File: config.mk
export PLATFORM = asap7
export DESIGN_NAME = y_mult_div_flat
export DESIGN_NICKNAME = d
export VERILOG_FILES = /design/src/rtl/y_md_pkg.sv /design/src/rtl/y_mult_div_if.sv /design/src/rtl/y_cond_neg.sv /design/src/rtl/y_mult_div.sv /design/src/flat_wrapper.sv
export SDC_FILE = /design/constraint.sdc
export NUM_CORES = 1
export LEC_CHECK = 0
export ABC_AREA = 0
export BUFFER_PORTS_ARGS = -buffer_cell BUFx2_ASAP7_75t_R
export CORE_UTILIZATION = 29
export CORNER = BC
export CTS_CLUSTER_DIAMETER = 25
export DETAILED_ROUTE_END_ITERATION = 12
export GPL_TIMING_DRIVEN = 0
export PLACE_DENSITY = 0.48
export SYNTH_ARGS = -nofsm -noshare
export SYNTH_HDL_FRONTEND = slang
export SYNTH_SLANG_ARGS = --single-unit
File: constraint.sdc
# times in ps, capacitances in fF
create_clock -name clk -period 498 [get_ports clk]
set_clock_uncertainty 5 [all_clocks]
set_input_delay 74.7 -clock clk [delete_from_list [all_inputs] [get_ports clk]]
set_output_delay 74.7 -clock clk [all_outputs]
set_load 0.5 [all_outputs]
File: src/rtl/y_md_pkg.sv
`default_nettype none
// ============================================================
// Package  : y_md_pkg
// Purpose  : op/state encodings and sizing helpers for y_mult_div.
// Revision : 1.0
// ============================================================
package y_md_pkg;

  localparam int DEFAULT_WIDTH = 32;

  function automatic int cnt_width(input int w);
    return $clog2(w + 1);
  endfunction

  localparam int CNT_W = cnt_width(DEFAULT_WIDTH);

  typedef enum logic [1:0] {
    MD_MULTU = 2'b00,
    MD_MULT  = 2'b01,
    MD_DIVU  = 2'b10,
    MD_DIV   = 2'b11
  } md_op_e;

  typedef enum logic [1:0] {
    S_IDLE = 2'd0,
    S_RUN  = 2'd1,
    S_FIX  = 2'd2
  } md_state_e;

endpackage
`default_nettype wire

File: src/rtl/y_mult_div_if.sv
`default_nettype none
// ============================================================
// Interface : y_mult_div_if
// Purpose   : start/busy/done request bus and HI/LO results.
// Revision  : 1.0
// ============================================================
interface y_mult_div_if #(
  parameter int WIDTH = 32
);
  logic             start;
  logic [1:0]       op;
  logic [WIDTH-1:0] a;
  logic [WIDTH-1:0] b;
  logic             busy;
  logic             done;
  logic             div0;
  logic [WIDTH-1:0] hi;
  logic [WIDTH-1:0] lo;

  modport master (
    output start, op, a, b,
    input  busy, done, div0, hi, lo
  );

  modport slave (
    input  start, op, a, b,
    output busy, done, div0, hi, lo
  );
endinterface
`default_nettype wire

File: src/rtl/y_cond_neg.sv
`default_nettype none
// ============================================================
// Module   : y_cond_neg
// Purpose  : z = neg ? -x : x, as an inverter plus incrementing adder.
// Revision : 1.0
// ============================================================
module y_cond_neg #(
  parameter int WIDTH = 32
) (
  input  logic             neg,
  input  logic [WIDTH-1:0] x,
  output logic [WIDTH-1:0] z
);
  assign z = (x ^ {WIDTH{neg}}) + {{(WIDTH-1){1'b0}}, neg};
endmodule
`default_nettype wire

File: src/rtl/y_mult_div.sv
`default_nettype none
// ============================================================
// Module   : y_mult_div
// Purpose  : iterative mult/multu/div/divu unit producing HI/LO.
//            Define YMD_EARLY_OUT_EN to end multiplies early once
//            the remaining multiplier magnitude is zero.
// Revision : 1.0
// ============================================================
module y_mult_div
  import y_md_pkg::*;
#(
  parameter int WIDTH = 32
) (
  input  logic        clk,
  input  logic        reset,
  y_mult_div_if.slave md
);
  localparam int CW = cnt_width(WIDTH);
  localparam int W2 = 2 * WIDTH;

  md_state_e        state_q, state_d;
  logic [CW-1:0]    count_q, count_d;
  logic [W2-1:0]    acc_q, acc_d;
  logic [W2-1:0]    aux_q, aux_d;
  logic [WIDTH-1:0] mplier_q, mplier_d;
  logic             is_div_q, is_div_d;
  logic             neg_lo_q, neg_lo_d;
  logic             neg_hi_q, neg_hi_d;
  logic             div0_pend_q, div0_pend_d;
  logic [WIDTH-1:0] hi_q, hi_d;
  logic [WIDTH-1:0] lo_q, lo_d;
  logic             done_q, done_d;
  logic             div0_q, div0_d;

  logic             op_signed, op_div;
  logic [WIDTH-1:0] mag_a, mag_b;
  logic [W2-1:0]    fix_prod;
  logic [WIDTH-1:0] fix_quot, fix_rem;

  assign op_signed = (md.op == MD_MULT) || (md.op == MD_DIV);
  assign op_div    = (md.op == MD_DIVU) || (md.op == MD_DIV);

  y_cond_neg #(.WIDTH(WIDTH)) u_mag_a (.neg(op_signed & md.a[WIDTH-1]), .x(md.a), .z(mag_a));
  y_cond_neg #(.WIDTH(WIDTH)) u_mag_b (.neg(op_signed & md.b[WIDTH-1]), .x(md.b), .z(mag_b));

  y_cond_neg #(.WIDTH(W2))    u_fix_prod (.neg(neg_lo_q), .x(acc_q),              .z(fix_prod));
  y_cond_neg #(.WIDTH(WIDTH)) u_fix_quot (.neg(neg_lo_q), .x(acc_q[WIDTH-1:0]),   .z(fix_quot));
  y_cond_neg #(.WIDTH(WIDTH)) u_fix_rem  (.neg(neg_hi_q), .x(acc_q[W2-1:WIDTH]),  .z(fix_rem));

  // Multiply step: accumulate the left-shifting multiplicand for each set multiplier bit.
  logic [W2-1:0]    acc_mul, aux_shl;
  logic [WIDTH-1:0] mplier_shr;
  assign acc_mul    = acc_q + (mplier_q[0] ? aux_q : '0);
  assign aux_shl    = {aux_q[W2-2:0], 1'b0};
  assign mplier_shr = mplier_q >> 1;

  // Restoring divide step on {remainder, quotient}; divisor lives in aux_q low half.
  logic [WIDTH:0]   div_upper, div_diff;
  logic [W2-1:0]    acc_div;
  assign div_upper = acc_q[W2-1:WIDTH-1];
  assign div_diff  = div_upper - {1'b0, aux_q[WIDTH-1:0]};
  assign acc_div   = div_diff[WIDTH] ? {div_upper[WIDTH-1:0], acc_q[WIDTH-2:0], 1'b0}
                                     : {div_diff[WIDTH-1:0],  acc_q[WIDTH-2:0], 1'b1};

  logic early_done;
`ifdef YMD_EARLY_OUT_EN
  assign early_done = (mplier_shr == '0);
`else
  assign early_done = 1'b0;
`endif

  always_comb begin
    state_d     = state_q;
    count_d     = count_q;
    acc_d       = acc_q;
    aux_d       = aux_q;
    mplier_d    = mplier_q;
    is_div_d    = is_div_q;
    neg_lo_d    = neg_lo_q;
    neg_hi_d    = neg_hi_q;
    div0_pend_d = div0_pend_q;
    hi_d        = hi_q;
    lo_d        = lo_q;
    done_d      = 1'b0;
    div0_d      = 1'b0;
    case (state_q)
      S_IDLE: begin
        if (md.start) begin
          is_div_d    = op_div;
          count_d     = CW'(WIDTH);
          neg_lo_d    = op_signed & (md.a[WIDTH-1] ^ md.b[WIDTH-1]);
          neg_hi_d    = op_signed & md.a[WIDTH-1];
          div0_pend_d = 1'b0;
          mplier_d    = mag_b;
          state_d     = S_RUN;
          if (op_div) begin
            acc_d = {{WIDTH{1'b0}}, mag_a};
            aux_d = {{WIDTH{1'b0}}, mag_b};
            if (md.b == '0) begin
              div0_pend_d = 1'b1;
              acc_d       = {md.a, {WIDTH{1'b1}}};
              state_d     = S_FIX;
            end
          end else begin
            acc_d = '0;
            aux_d = {{WIDTH{1'b0}}, mag_a};
          end
        end
      end
      S_RUN: begin
        count_d = count_q - CW'(1);
        if (is_div_q) begin
          acc_d = acc_div;
        end else begin
          acc_d    = acc_mul;
          aux_d    = aux_shl;
          mplier_d = mplier_shr;
        end
        if (count_q == CW'(1) || (!is_div_q && early_done)) begin
          state_d = S_FIX;
        end
      end
      S_FIX: begin
        if (div0_pend_q) begin
          hi_d = acc_q[W2-1:WIDTH];
          lo_d = acc_q[WIDTH-1:0];
        end else if (is_div_q) begin
          hi_d = fix_rem;
          lo_d = fix_quot;
        end else begin
          hi_d = fix_prod[W2-1:WIDTH];
          lo_d = fix_prod[WIDTH-1:0];
        end
        done_d  = 1'b1;
        div0_d  = div0_pend_q;
        state_d = S_IDLE;
      end
      default: state_d = S_IDLE;
    endcase
  end

  always_ff @(posedge clk) begin
    if (reset) begin
      state_q     <= S_IDLE;
      count_q     <= '0;
      acc_q       <= '0;
      aux_q       <= '0;
      mplier_q    <= '0;
      is_div_q    <= 1'b0;
      neg_lo_q    <= 1'b0;
      neg_hi_q    <= 1'b0;
      div0_pend_q <= 1'b0;
      hi_q        <= '0;
      lo_q        <= '0;
      done_q      <= 1'b0;
      div0_q      <= 1'b0;
    end else begin
      state_q     <= state_d;
      count_q     <= count_d;
      acc_q       <= acc_d;
      aux_q       <= aux_d;
      mplier_q    <= mplier_d;
      is_div_q    <= is_div_d;
      neg_lo_q    <= neg_lo_d;
      neg_hi_q    <= neg_hi_d;
      div0_pend_q <= div0_pend_d;
      hi_q        <= hi_d;
      lo_q        <= lo_d;
      done_q      <= done_d;
      div0_q      <= div0_d;
    end
  end

  assign md.busy = (state_q != S_IDLE);
  assign md.done = done_q;
  assign md.div0 = div0_q;
  assign md.hi   = hi_q;
  assign md.lo   = lo_q;

endmodule
`default_nettype wire
File: src/flat_wrapper.sv
// flat-port wrapper written by rule: the top's interface ports become plain ports
module y_mult_div_flat import y_md_pkg::*;
#(
  parameter int WIDTH = 32
)
  (clk, reset, md_start, md_op, md_a, md_b, md_busy, md_done, md_div0, md_hi, md_lo);
  y_mult_div_if #(.WIDTH(WIDTH)) md_i ();
  input  logic clk;
  input  logic reset;
  input wire logic [$bits(md_i.start)-1:0] md_start;
  input wire logic [$bits(md_i.op)-1:0] md_op;
  input wire logic [$bits(md_i.a)-1:0] md_a;
  input wire logic [$bits(md_i.b)-1:0] md_b;
  output wire logic [$bits(md_i.busy)-1:0] md_busy;
  output wire logic [$bits(md_i.done)-1:0] md_done;
  output wire logic [$bits(md_i.div0)-1:0] md_div0;
  output wire logic [$bits(md_i.hi)-1:0] md_hi;
  output wire logic [$bits(md_i.lo)-1:0] md_lo;
  assign md_i.start = md_start;
  assign md_i.op = md_op;
  assign md_i.a = md_a;
  assign md_i.b = md_b;
  assign md_busy = md_i.busy;
  assign md_done = md_i.done;
  assign md_div0 = md_i.div0;
  assign md_hi = md_i.hi;
  assign md_lo = md_i.lo;
  y_mult_div #(.WIDTH(WIDTH)) u_core (.clk(clk), .reset(reset), .md(md_i));
endmodule
==> results.md, run 1 <==
- Status: finished clean
- Vias in the first global route: roughly 31000
- Clock Pin Slew Worst Setup and Hold Paths: 15 ps
- Top_reg_cell synth: DFFHQNx1
- Row cnt: around 140
- ANT cells: 0
- Final min period: approximately 480 ps
- Crit path required time: ~550 ps
- Critical-path maximum fanout: 46
- Final ANT Viol Nets: 0
- First-pass GRT wire length: 24340 um
- Synth Instances: 3621
- IO Pins: approximately 140
- Drt first pass iters: 4
- Startpoint Class: flip-flop
- Post-Route WL: 18600 um
- Async SR Flop Fraction: 0
- Die W: about 40 um
- Final nets: between 3000 and 4000
- Largest family of logic cells by synthesized area: compound AO/OA/AOI/OAI gates
- Seq/Total Area, Yosys: 0.1642
- Port-buffer cells: 130
- P per Cell Area: ~8000 nW/um^2
- Die height: 40.17 um
- XOR/XNOR Fraction of Synth Area: 0.1552
- Most frequent cells in the layout: 465 x BUFx2, 344 x AO21x1, 299 x XNOR2x2
- #FFs+latches synth: 238
- Area Growth Syn to Fin: 6.620%
- Post-synthesis compound-gate area fraction: 0.3332
- Synth warn: 1
- Worst rel slew slack: 0.6092
- Share of layout cells above drive strength 1: 0.4608
- Slew @ Worst Pin: 125.1 ps
- Average via count per standard cell: between 9 and 10
- Pin count of the biggest net entering global routing: 38
- Setup WS post-layout: between 20 and 25 ps
- Initial core utilization: 0.2912
- Initial drt markers: 985
- CTS buffer count: 17
- Post-synth cell types: 46
- Worst skew pair latency: roughly 73 ps
- R2r setup slk: just over 20 ps
- Fillcell total: between 7000 and 8000
- Adder-Cell Fraction of Synth Area: 0.01618
- DP HPWL: between 15000 and 20000 um
- Die area: approximately 1600 sq um
- Hold Path End: u_core.mplier_q[30]
- Final setup violation count: 0
- Max Slew Vio Count: 0
- Maximum VDD drop: about 0.0042 V
- Pre-CTS setup slack: -107.8 ps
- Syn nets: 3692
- Worst EP arrival: between 500 and 600 ps
- Layout Cells excl Fill: between 4000 and 5000
- Syn Area/Cell: around 0.12 sq um
- Final Hold Fails: 0
- Reg2reg start: u_core.mplier_q[0]
- Fin crit share: 0.9593
- F_max: approximately 2.1 GHz
- Global Route Usage Sum: 0.1320
- Post-synthesis simple-gate area fraction: 0.2452
- RSZ-0062 raised after global routing: false
- Wire length per cell: 4.500 um
- CTS tree: done
- Reg-to-Reg End: u_core.acc_q[44]
- Most common cell after layout, fill and taps aside: BUFx2
- Post-synthesis cell area: 422.6 sq um
- M3 wire length: 8219 um
- Critical path endpoint category: flip-flop
- Core outline area: ~1500 sq um
- Via count: just under 40000
- Post-CTS Hold Fix Bufs: 0
- Hold depth: 4
- Hold Path Class: primary input to flip-flop
- Worst Setup Path Type: flip-flop to flip-flop
- GP Congestion: 0.6937
- Hold Startpoint: md_b[30]
- Clk buf depth: 3
- Max-cap viol count: 0
- CTS root buf: BUFx8
- Sink Count: ~240
- DRC viols: 0
- M2 WL: 7290 um
- Pleak: between 300 and 400 nW
- R2R cell count: 16
- Inst Count DP: a little over 4000
- Routed wl M4: ~2500 um
- GRT overflow: 0
- H-tree levels: 1
## metal layers
layer	share of wire	vias to the layer above	global-route usage
M7	0.0015	-	0.001679
M3	0.44	3084	0.2493
M5	0.027	15	0.02150
M6	0.0010	9	0.0006451
M4	0.14	266	0.06180
M1	-	13190	-
M2	0.39	22040	0.3122
## state kept, by name, summed over array words and instances (netlist names)
register	count
u_core.div0_pend_q	1
u_core.acc_q	64
u_core.md.done	1
u_core.mplier_q	32
u_core.md.lo	32
u_core.md.hi	32
u_core.neg_lo_q	1
u_core.state_q	2
u_core.md.div0	1
u_core.neg_hi_q	1
u_core.aux_q	64
u_core.count_q	6
u_core.is_div_q	1
## critical path: stages (launching register included)
cell and delay, ps:
DFFHQNx1 38, BUFx3 23, BUFx6f 29, BUFx12f 32, OR2x2 22, FAx1 24
INVx1 16, AO21x1 17, OA33x2 26, AO22x2 26, AO221x1 32, AO21x1 20
AND3x1 22, OA211x2 28, AO21x1 23, OA31x2 21, AOI211x1 11
## how the worst max path moves through the flow
stage	from	endpoint	slack, ps	cells after the start
after floorplan	u_core.mplier_q[0]	u_core.acc_q[48]	0.7	20
after global placement	u_core.mplier_q[0]	u_core.acc_q[36]	-111	20
after detailed placement	u_core.mplier_q[0]	u_core.acc_q[36]	-108	20
after CTS	u_core.mplier_q[0]	u_core.acc_q[48]	1	17
after global routing	u_core.mplier_q[0]	u_core.acc_q[44]	19	16
final	u_core.mplier_q[0]	u_core.acc_q[44]	20	16
## where the power goes
part           switching, mW  internal, mW
sequential            0.0528         0.821
clock                  0.306         0.437
combinational           1.07         0.896
## stage by stage
stage	area, sq um	utilization	total power [mW]	hold slack, ps	setup TNS, ps
after floorplan	422.6	-	2.443	33.22	0
after global placement	442.4	0.3048	2.826	34.24	-2482
after detailed placement	442.4	0.3048	2.823	34.36	-2423
after CTS	450.1	0.3101	3.551	29.51	0
after global routing	450.6	0.3105	3.651	32.67	0
final	450.6	0.3105	3.586	34.03	0
## layout make-up
| cell class | count | area (sq um) | share of cell area |
|---|---|---|---|
| multi-input combinational | 2793 | 317.0 | 0.7034 |
| sequential | 238 | 69.40 | 0.1540 |
| buffer | 343 | 25.66 | 0.05695 |
| inverter | 243 | 10.63 | 0.02359 |
| tap | 353 | 10.29 | 0.02284 |
| timing repair buffer | 134 | 9.827 | 0.02181 |
| clock buffer | 27 | 7.655 | 0.01699 |
| clock inverter | 2 | 0.1750 | 0.0003883 |
## cells in the mapped netlist, drive strengths merged, types with 4 or more instances
cell / n / area, sq um
AO211: 5 / 1.166
AND4: 53 / 5.409
OAI21: 71 / 8.281
AOI211: 58 / 10.15
NOR2: 150 / 13.18
OA22: 8 / 1.166
AND2: 246 / 21.52
AOI21: 68 / 7.932
AOI221: 4 / 0.8165
AO221: 62 / 9.040
XOR2: 109 / 17.48
AO22: 23 / 3.018
NAND3: 19 / 3.047
XNOR2: 300 / 48.13
OAI22: 47 / 6.853
AOI22: 5 / 0.7290
OR4: 44 / 4.491
BUF: 347 / 25.70
OR5: 28 / 3.266
AO21: 344 / 30.09
INV: 243 / 10.63
DFFHQN: 238 / 69.40
NAND2: 194 / 17.03
OA211: 213 / 24.84
OA31: 19 / 4.155
OR3: 136 / 11.94
OA21: 174 / 17.76
OR2: 78 / 6.823
AO31: 18 / 4.199
AND3: 153 / 13.38
AND5: 22 / 2.566
NOR3: 6 / 0.9623
MAJ: 49 / 6.430
AO222: 5 / 0.8748
AO32: 74 / 8.631
## cells by family after synthesis
family                   after synthesis
AO/OA/AOI/OAI                       1204
AND/OR/NAND/NOR                     1129
buffers and inverters                590
XOR/XNOR                             409
flip-flops                           238
adder cells (fa/ha/maj)               51
## timing repair
item | 4_1_cts | 5_1_grt
gates resized for setup | 4 | 5
endpoints found under the hold margin | 0 | 0
setup buffers | 0 | 4
setup endpoints to repair | 30 | 20
cloned | 0 | 0
(Power assumes the default switching activity.)
==> inputs of run 2 (changes only) <==
- CORE_UTILIZATION: 29 -> 41
- PLACE_DENSITY: 0.48 -> 0.62
==> results.md, run 2 (synthesized netlist as in run 1, its figures left out) <==
- GRT overflow: 0
- R2R cell count: 16
- M3 wire length: just over 7000 um
- Slowest-stage cell, CP: DFFHQNx1
- Clk buf depth: 3
- Overall power: 3.484 mW
- Final Hold Fails: 0
- Routed wl M4: between 2000 and 3000 um
- Port-buffer cells: between 100 and 150
- Global Route Usage Sum: 0.1641
- Inst Count DP: about 4000
- Slowest stage delay, CP: 39 ps
- Crit path required time: about 550 ps
- Via count: about 39000
- Maximum VDD drop: 0.005584 V
- Final setup violation count: 0
- Sum Neg Setup Slack: 0 ps
- Startpoint Class: flip-flop
- Max Slew Vio Count: 0
- Hold depth: 1
- DRC viols: 0
- DP HPWL: approximately 14000 um
- Average via count per standard cell: ~9.5
- Sink Count: roughly 240
- IO Pins: 136
- First-pass GRT wire length: between 20000 and 25000 um
- Die area: ~1200 sq um
- Pleak: about 310 nW
- CTS buffer count: 17
- Family with the most delay on the worst path: compound AO/OA/AOI/OAI gates
- Die height: between 30 and 40 um
- Slew @ Worst Pin: ~130 ps
- Pin count of the biggest net entering global routing: 38
- Drt first pass iters: 5
- CTS root buf: BUFx8
- Status: finished clean
- CTS tree: done
- Row cnt: roughly 120
- Vias in the first global route: slightly above 30000
- Most common cell after layout, fill and taps aside: BUFx2
- Initial drt markers: about 1200
- Die W: approximately 34 um
- Core outline area: between 1000 and 1500 sq um
- Clock Pin Slew Worst Setup and Hold Paths: around 16 ps
- Largest regs: u_core.acc_q x64, u_core.aux_q x64
- Crit path cell chain: BUFx3 > BUFx6f > BUFx6f > OR2x2 > FAx1 > INVx1 > AO21x1 > OA33x2 > AO22x1 > AO211x2 > AO21x1 > NAND2x1 > AO221x1 > AND4x1 > OA31x2 > OA31x2
- Most frequent cells in the layout: 464 x BUFx2, 344 x AO21x1, 299 x XNOR2x2
- Initial core utilization: 0.4135
- Hold_ws: around 35 ps
- Worst EP arrival: 549 ps
- M2 WL: 5704 um
- Reg2reg start: u_core.mplier_q[0]
- ANT cells: 0
- Post-Route WL: approximately 17000 um
- Final ANT Viol Nets: 0
- Hold Path End: u_core.mplier_q[13]
- Critical path endpoint category: flip-flop
- Area Growth Syn to Fin: 5.872%
- Fin crit share: 0.9911
- Hold Path Class: flip-flop to flip-flop
- Worst skew pair latency: approximately 70 ps
- Hold Startpoint: u_core.mplier_q[13]
- Crit path buf inv count: 4
- Final nets: between 3000 and 4000
- Wire length per cell: about 4 um
- Fillcell total: 5415
- Final min period: 493.6 ps
- F_max: slightly above 2 GHz
- R2r setup slk: around 4.4 ps
- Reg-to-Reg End: u_core.acc_q[48]
- Critical-path maximum fanout: 46
- H-tree levels: 1
- RSZ-0062 raised after global routing: false
- GP Congestion: 0.7173
- Share of layout cells above drive strength 1: 0.4596
- P per Cell Area: 7787 nW/um^2
- Worst rel slew slack: 0.5908
- Max-cap viol count: 0
- Layout Cells excl Fill: between 4000 and 5000
- Worst Setup Path Type: flip-flop to flip-flop
## run 2: worst max-delay path by stage
stage,startpoint,endpoint,slack [ps],depth (start not counted)
2_1_floorplan,u_core.mplier_q[0],u_core.acc_q[48],0.7,20
3_3_place_gp,u_core.mplier_q[0],u_core.acc_q[36],-95,20
3_5_place_dp,u_core.mplier_q[0],u_core.acc_q[48],-95,20
4_1_cts,u_core.mplier_q[0],u_core.acc_q[36],7,17
5_1_grt,u_core.mplier_q[0],u_core.acc_q[44],4,16
6_report,u_core.mplier_q[0],u_core.acc_q[48],4,16
## run 2: stage by stage
| step | util | instance area, sq um | worst slack [ps] |
|---|---|---|---|
| after floorplan | - | 422.6 | 0.7214 |
| after global placement | 0.4313 | 440.8 | -95.10 |
| after detailed placement | 0.4313 | 440.8 | -95.01 |
| after CTS | 0.4379 | 447.5 | 6.578 |
| after global routing | 0.4378 | 447.4 | 3.909 |
| final | 0.4378 | 447.4 | 4.414 |
## run 2: cell type report
cell class	count	area (sq um)	area share
well taps	296	8.631	0.01929
repair buffers	130	9.477	0.02118
plain buffers	343	25.54	0.05709
flip-flops and latches	238	69.40	0.1551
clock inverters	3	0.2479	0.0005540
clock buffers	25	6.619	0.01479
inverters	243	10.63	0.02376
multi-input cells	2793	316.9	0.7082
## run 2: timing repair
action                                  in CTS  in global routing
setup buffers                                0                  0
gates resized for setup                      4                  2
endpoints found under the setup margin      29                 11
hold endpoints to repair                     0                  0
hold buffers                                 0                  0
## run 2: layer usage
metal,share of wire,track usage,vias to the layer above
M5,0.041,0.04074,18
M2,0.34,0.3747,21110
M4,0.18,0.08424,412
M3,0.44,0.3064,3786
M7,0,0,-
M1,-,-,13180
M6,0.00084,0,0
## run 2: report_power, final
group          switching [mW]  internal, mW  total [mW]
Clock                   0.296         0.374       0.670
Sequential             0.0523         0.821       0.874
Combinational            1.05         0.892        1.94
Total                    1.40          2.09        3.48
==> inputs of run 3 (changes only) <==
- PLACE_DENSITY: 0.62 -> 0.6
- clock period: 498 -> 516 ps (I/O delays scaled with it)
==> results.md, run 3 (synthesized netlist as in run 1, its figures left out) <==
- Fillcell total: between 5000 and 6000
- Crit path from: u_core.mplier_q[0]
- Startpoint Class: flip-flop
- Pre-CTS setup slack: -94.74 ps
- M3 usage: 0.3072
- Max-cap viol count: 0
- Reg2reg start: u_core.mplier_q[0]
- H-tree levels: 1
- Cell depth of the worst setup path: 16
- Placed Instance Area: about 440 sq um
- Sw Share: 0.4061
- Initial drt markers: 994
- P per Cell Area: approximately 7500 nW/um^2
- GRT overflow: 0
- R2R cell count: 16
- Slowest stage delay, CP: approximately 40 ps
- Post-route cell area: between 400 and 500 sq um
- Sink Count: 238
- Hold Path Class: primary input to flip-flop
- Setup bufs post-CTS: 0
- Die height: 34.11 um
- Hold Startpoint: md_b[30]
- Global routing's busiest layer: M2
- GP Congestion: between 0.7 and 0.8
- Final Hold Fails: 0
- Sw power: around 1.4 mW
- Crit path required time: a little under 600 ps
- Worst EP arrival: 570 ps
- Final nets: about 3800
- Clock Pin Slew Worst Setup and Hold Paths: 14 ps
- IO Pins: approximately 140
- Overall power: between 3 and 4 mW
- Via count: between 30000 and 40000
- Routed wl M4: 2948 um
- ANT cells: 0
- First-pass GRT wire length: 22450 um
- CTS buffer count: 17
- Row cnt: ~120
- Port-buffer cells: 130
- Hold depth: 4
- M4 global-route usage: 0.09134
- Reg power frac: 0.250
- Critical path endpoint category: flip-flop
- Clk pwr share: 0.195
- M2 WL: 5888 um
- DRC viols: 0
- Setup WS post-layout: 7.808 ps
- Pin count of the biggest net entering global routing: 47
- Final ANT Viol Nets: 0
- Most common cell on crit path: AO21x1
- Hold Path End: u_core.mplier_q[30]
- Worst Setup Path Type: flip-flop to flip-flop
- Final min period: about 510 ps
- Die W: roughly 34 um
- Initial core utilization: 0.4135
- Crit path buf inv count: 4
- Status: finished clean
- Drt first pass iters: 4
- M2 usage: 0.3772
- F_max: around 2.0 GHz
- R2r setup slk: between 7 and 8 ps
- Core outline area: ~1000 sq um
- Slew @ Worst Pin: between 100 and 150 ps
- Crit path cell chain: BUFx3 > BUFx5 > BUFx3 > OR2x2 > FAx1 > INVx1 > AO21x1 > OA33x2 > AO22x1 > AO221x1 > AO21x1 > AND3x1 > XNOR2x2 > AO221x1 > AO21x1 > OA211x2
- Gate power share: 0.556
- Family with the most delay on the worst path: compound AO/OA/AOI/OAI gates
- Largest regs: u_core.acc_q x64, u_core.aux_q x64
- Clk buf depth: 3
- DP HPWL: ~14000 um
- Post-CTS Hold Fix Bufs: 0
- Most common cell after layout, fill and taps aside: BUFx2
- Vias in the first global route: just over 30000
- Wire length per cell: between 4 and 5 um
- Max Slew Vio Count: 0
- CTS root buf: BUFx8
- Reg-to-Reg End: u_core.acc_q[36]
- M3 wire length: about 7300 um
- RSZ-0062 raised after global routing: false
- Final setup violation count: 0
- Maximum VDD drop: roughly 0.0046 V
- Pleak: roughly 310 nW
- Slowest-stage cell, CP: BUFx3
- Area Growth Syn to Fin: 6.041%
- Worst skew pair latency: ~72 ps
- Share of layout cells above drive strength 1: 0.4599
- CTS tree: done
- Worst rel slew slack: 0.5943
- Average via count per standard cell: 9.375
- Global Route Usage Sum: 0.1668
- Fin crit share: 0.9849
- Int Pwr: 2.004 mW
- Die area: 1163 sq um
- Post-Route WL: between 15000 and 20000 um
- Critical-path maximum fanout: 46
- Most frequent cells in the layout: 467 x BUFx2, 344 x AO21x1, 299 x XNOR2x2
run 3: metal layers:
metal / part of all wire / vias to the layer above
M2: 0.35 / 20870
M5: 0.044 / 27
M7: 0.0012 / -
M6: 0.00089 / 9
M1: - / 13190
M4: 0.17 / 390
M3: 0.43 / 3697
run 3: timing repair:
item,CTS,global route
gates resized for setup,3,1
hold endpoints to repair,0,0
endpoints found under the setup margin,29,3
run 3: stage by stage:
stage	utilization	TNS (ps)	hold slack [ps]	cells
2_1_floorplan	-	0	33.22	3621
5_1_grt	0.4385	0	33.54	4073
4_1_cts	0.4385	0	30.66	4073
3_5_place_dp	0.4313	-2046	34.34	4047
6_report	0.4385	0	33.72	4073
3_3_place_gp	0.4313	-2103	34.41	4047
run 3: cell type report:
type,instances,area (sq um),share of cell area
repair buffers,130,9.477,0.02115
inverters,243,10.63,0.02372
multi-input cells,2793,316.9,0.7071
clock inverters,6,1.414,0.003156
clock buffers,24,6.255,0.01396
plain buffers,343,25.46,0.05680
flip-flops and latches,238,69.40,0.1549
well taps,296,8.631,0.01926
run 3: worst max-delay path by stage:
stage,to,slack [ps]
final,u_core.acc_q[36],8
after global routing,u_core.acc_q[48],13
after CTS,u_core.acc_q[36],25
after detailed placement,u_core.acc_q[48],-95
after global placement,u_core.acc_q[36],-96
after floorplan,u_core.acc_q[48],7
run 3: worst register-to-register path, stage by stage, from the launching register on:
cell	delay (ps)
DFFHQNx1	39
BUFx3	24
BUFx5	39
BUFx3	74
OR2x2	29
FAx1	19
INVx1	17
AO21x1	16
OA33x2	19
AO22x1	30
AO221x1	39
AO21x1	19
AND3x1	33
XNOR2x2	35
AO221x1	23
AO21x1	18
OA211x2	26
run 3: power by group through the flow:
stage / logic (mW) / clock network, mW / registers (mW)
after floorplan: 1.51 / 0 / 0.850
after global placement: 1.83 / 0 / 0.864
after detailed placement: 1.83 / 0 / 0.864
after CTS: 1.83 / 0.657 / 0.842
after global routing: 1.90 / 0.677 / 0.845
final: 1.88 / 0.657 / 0.842
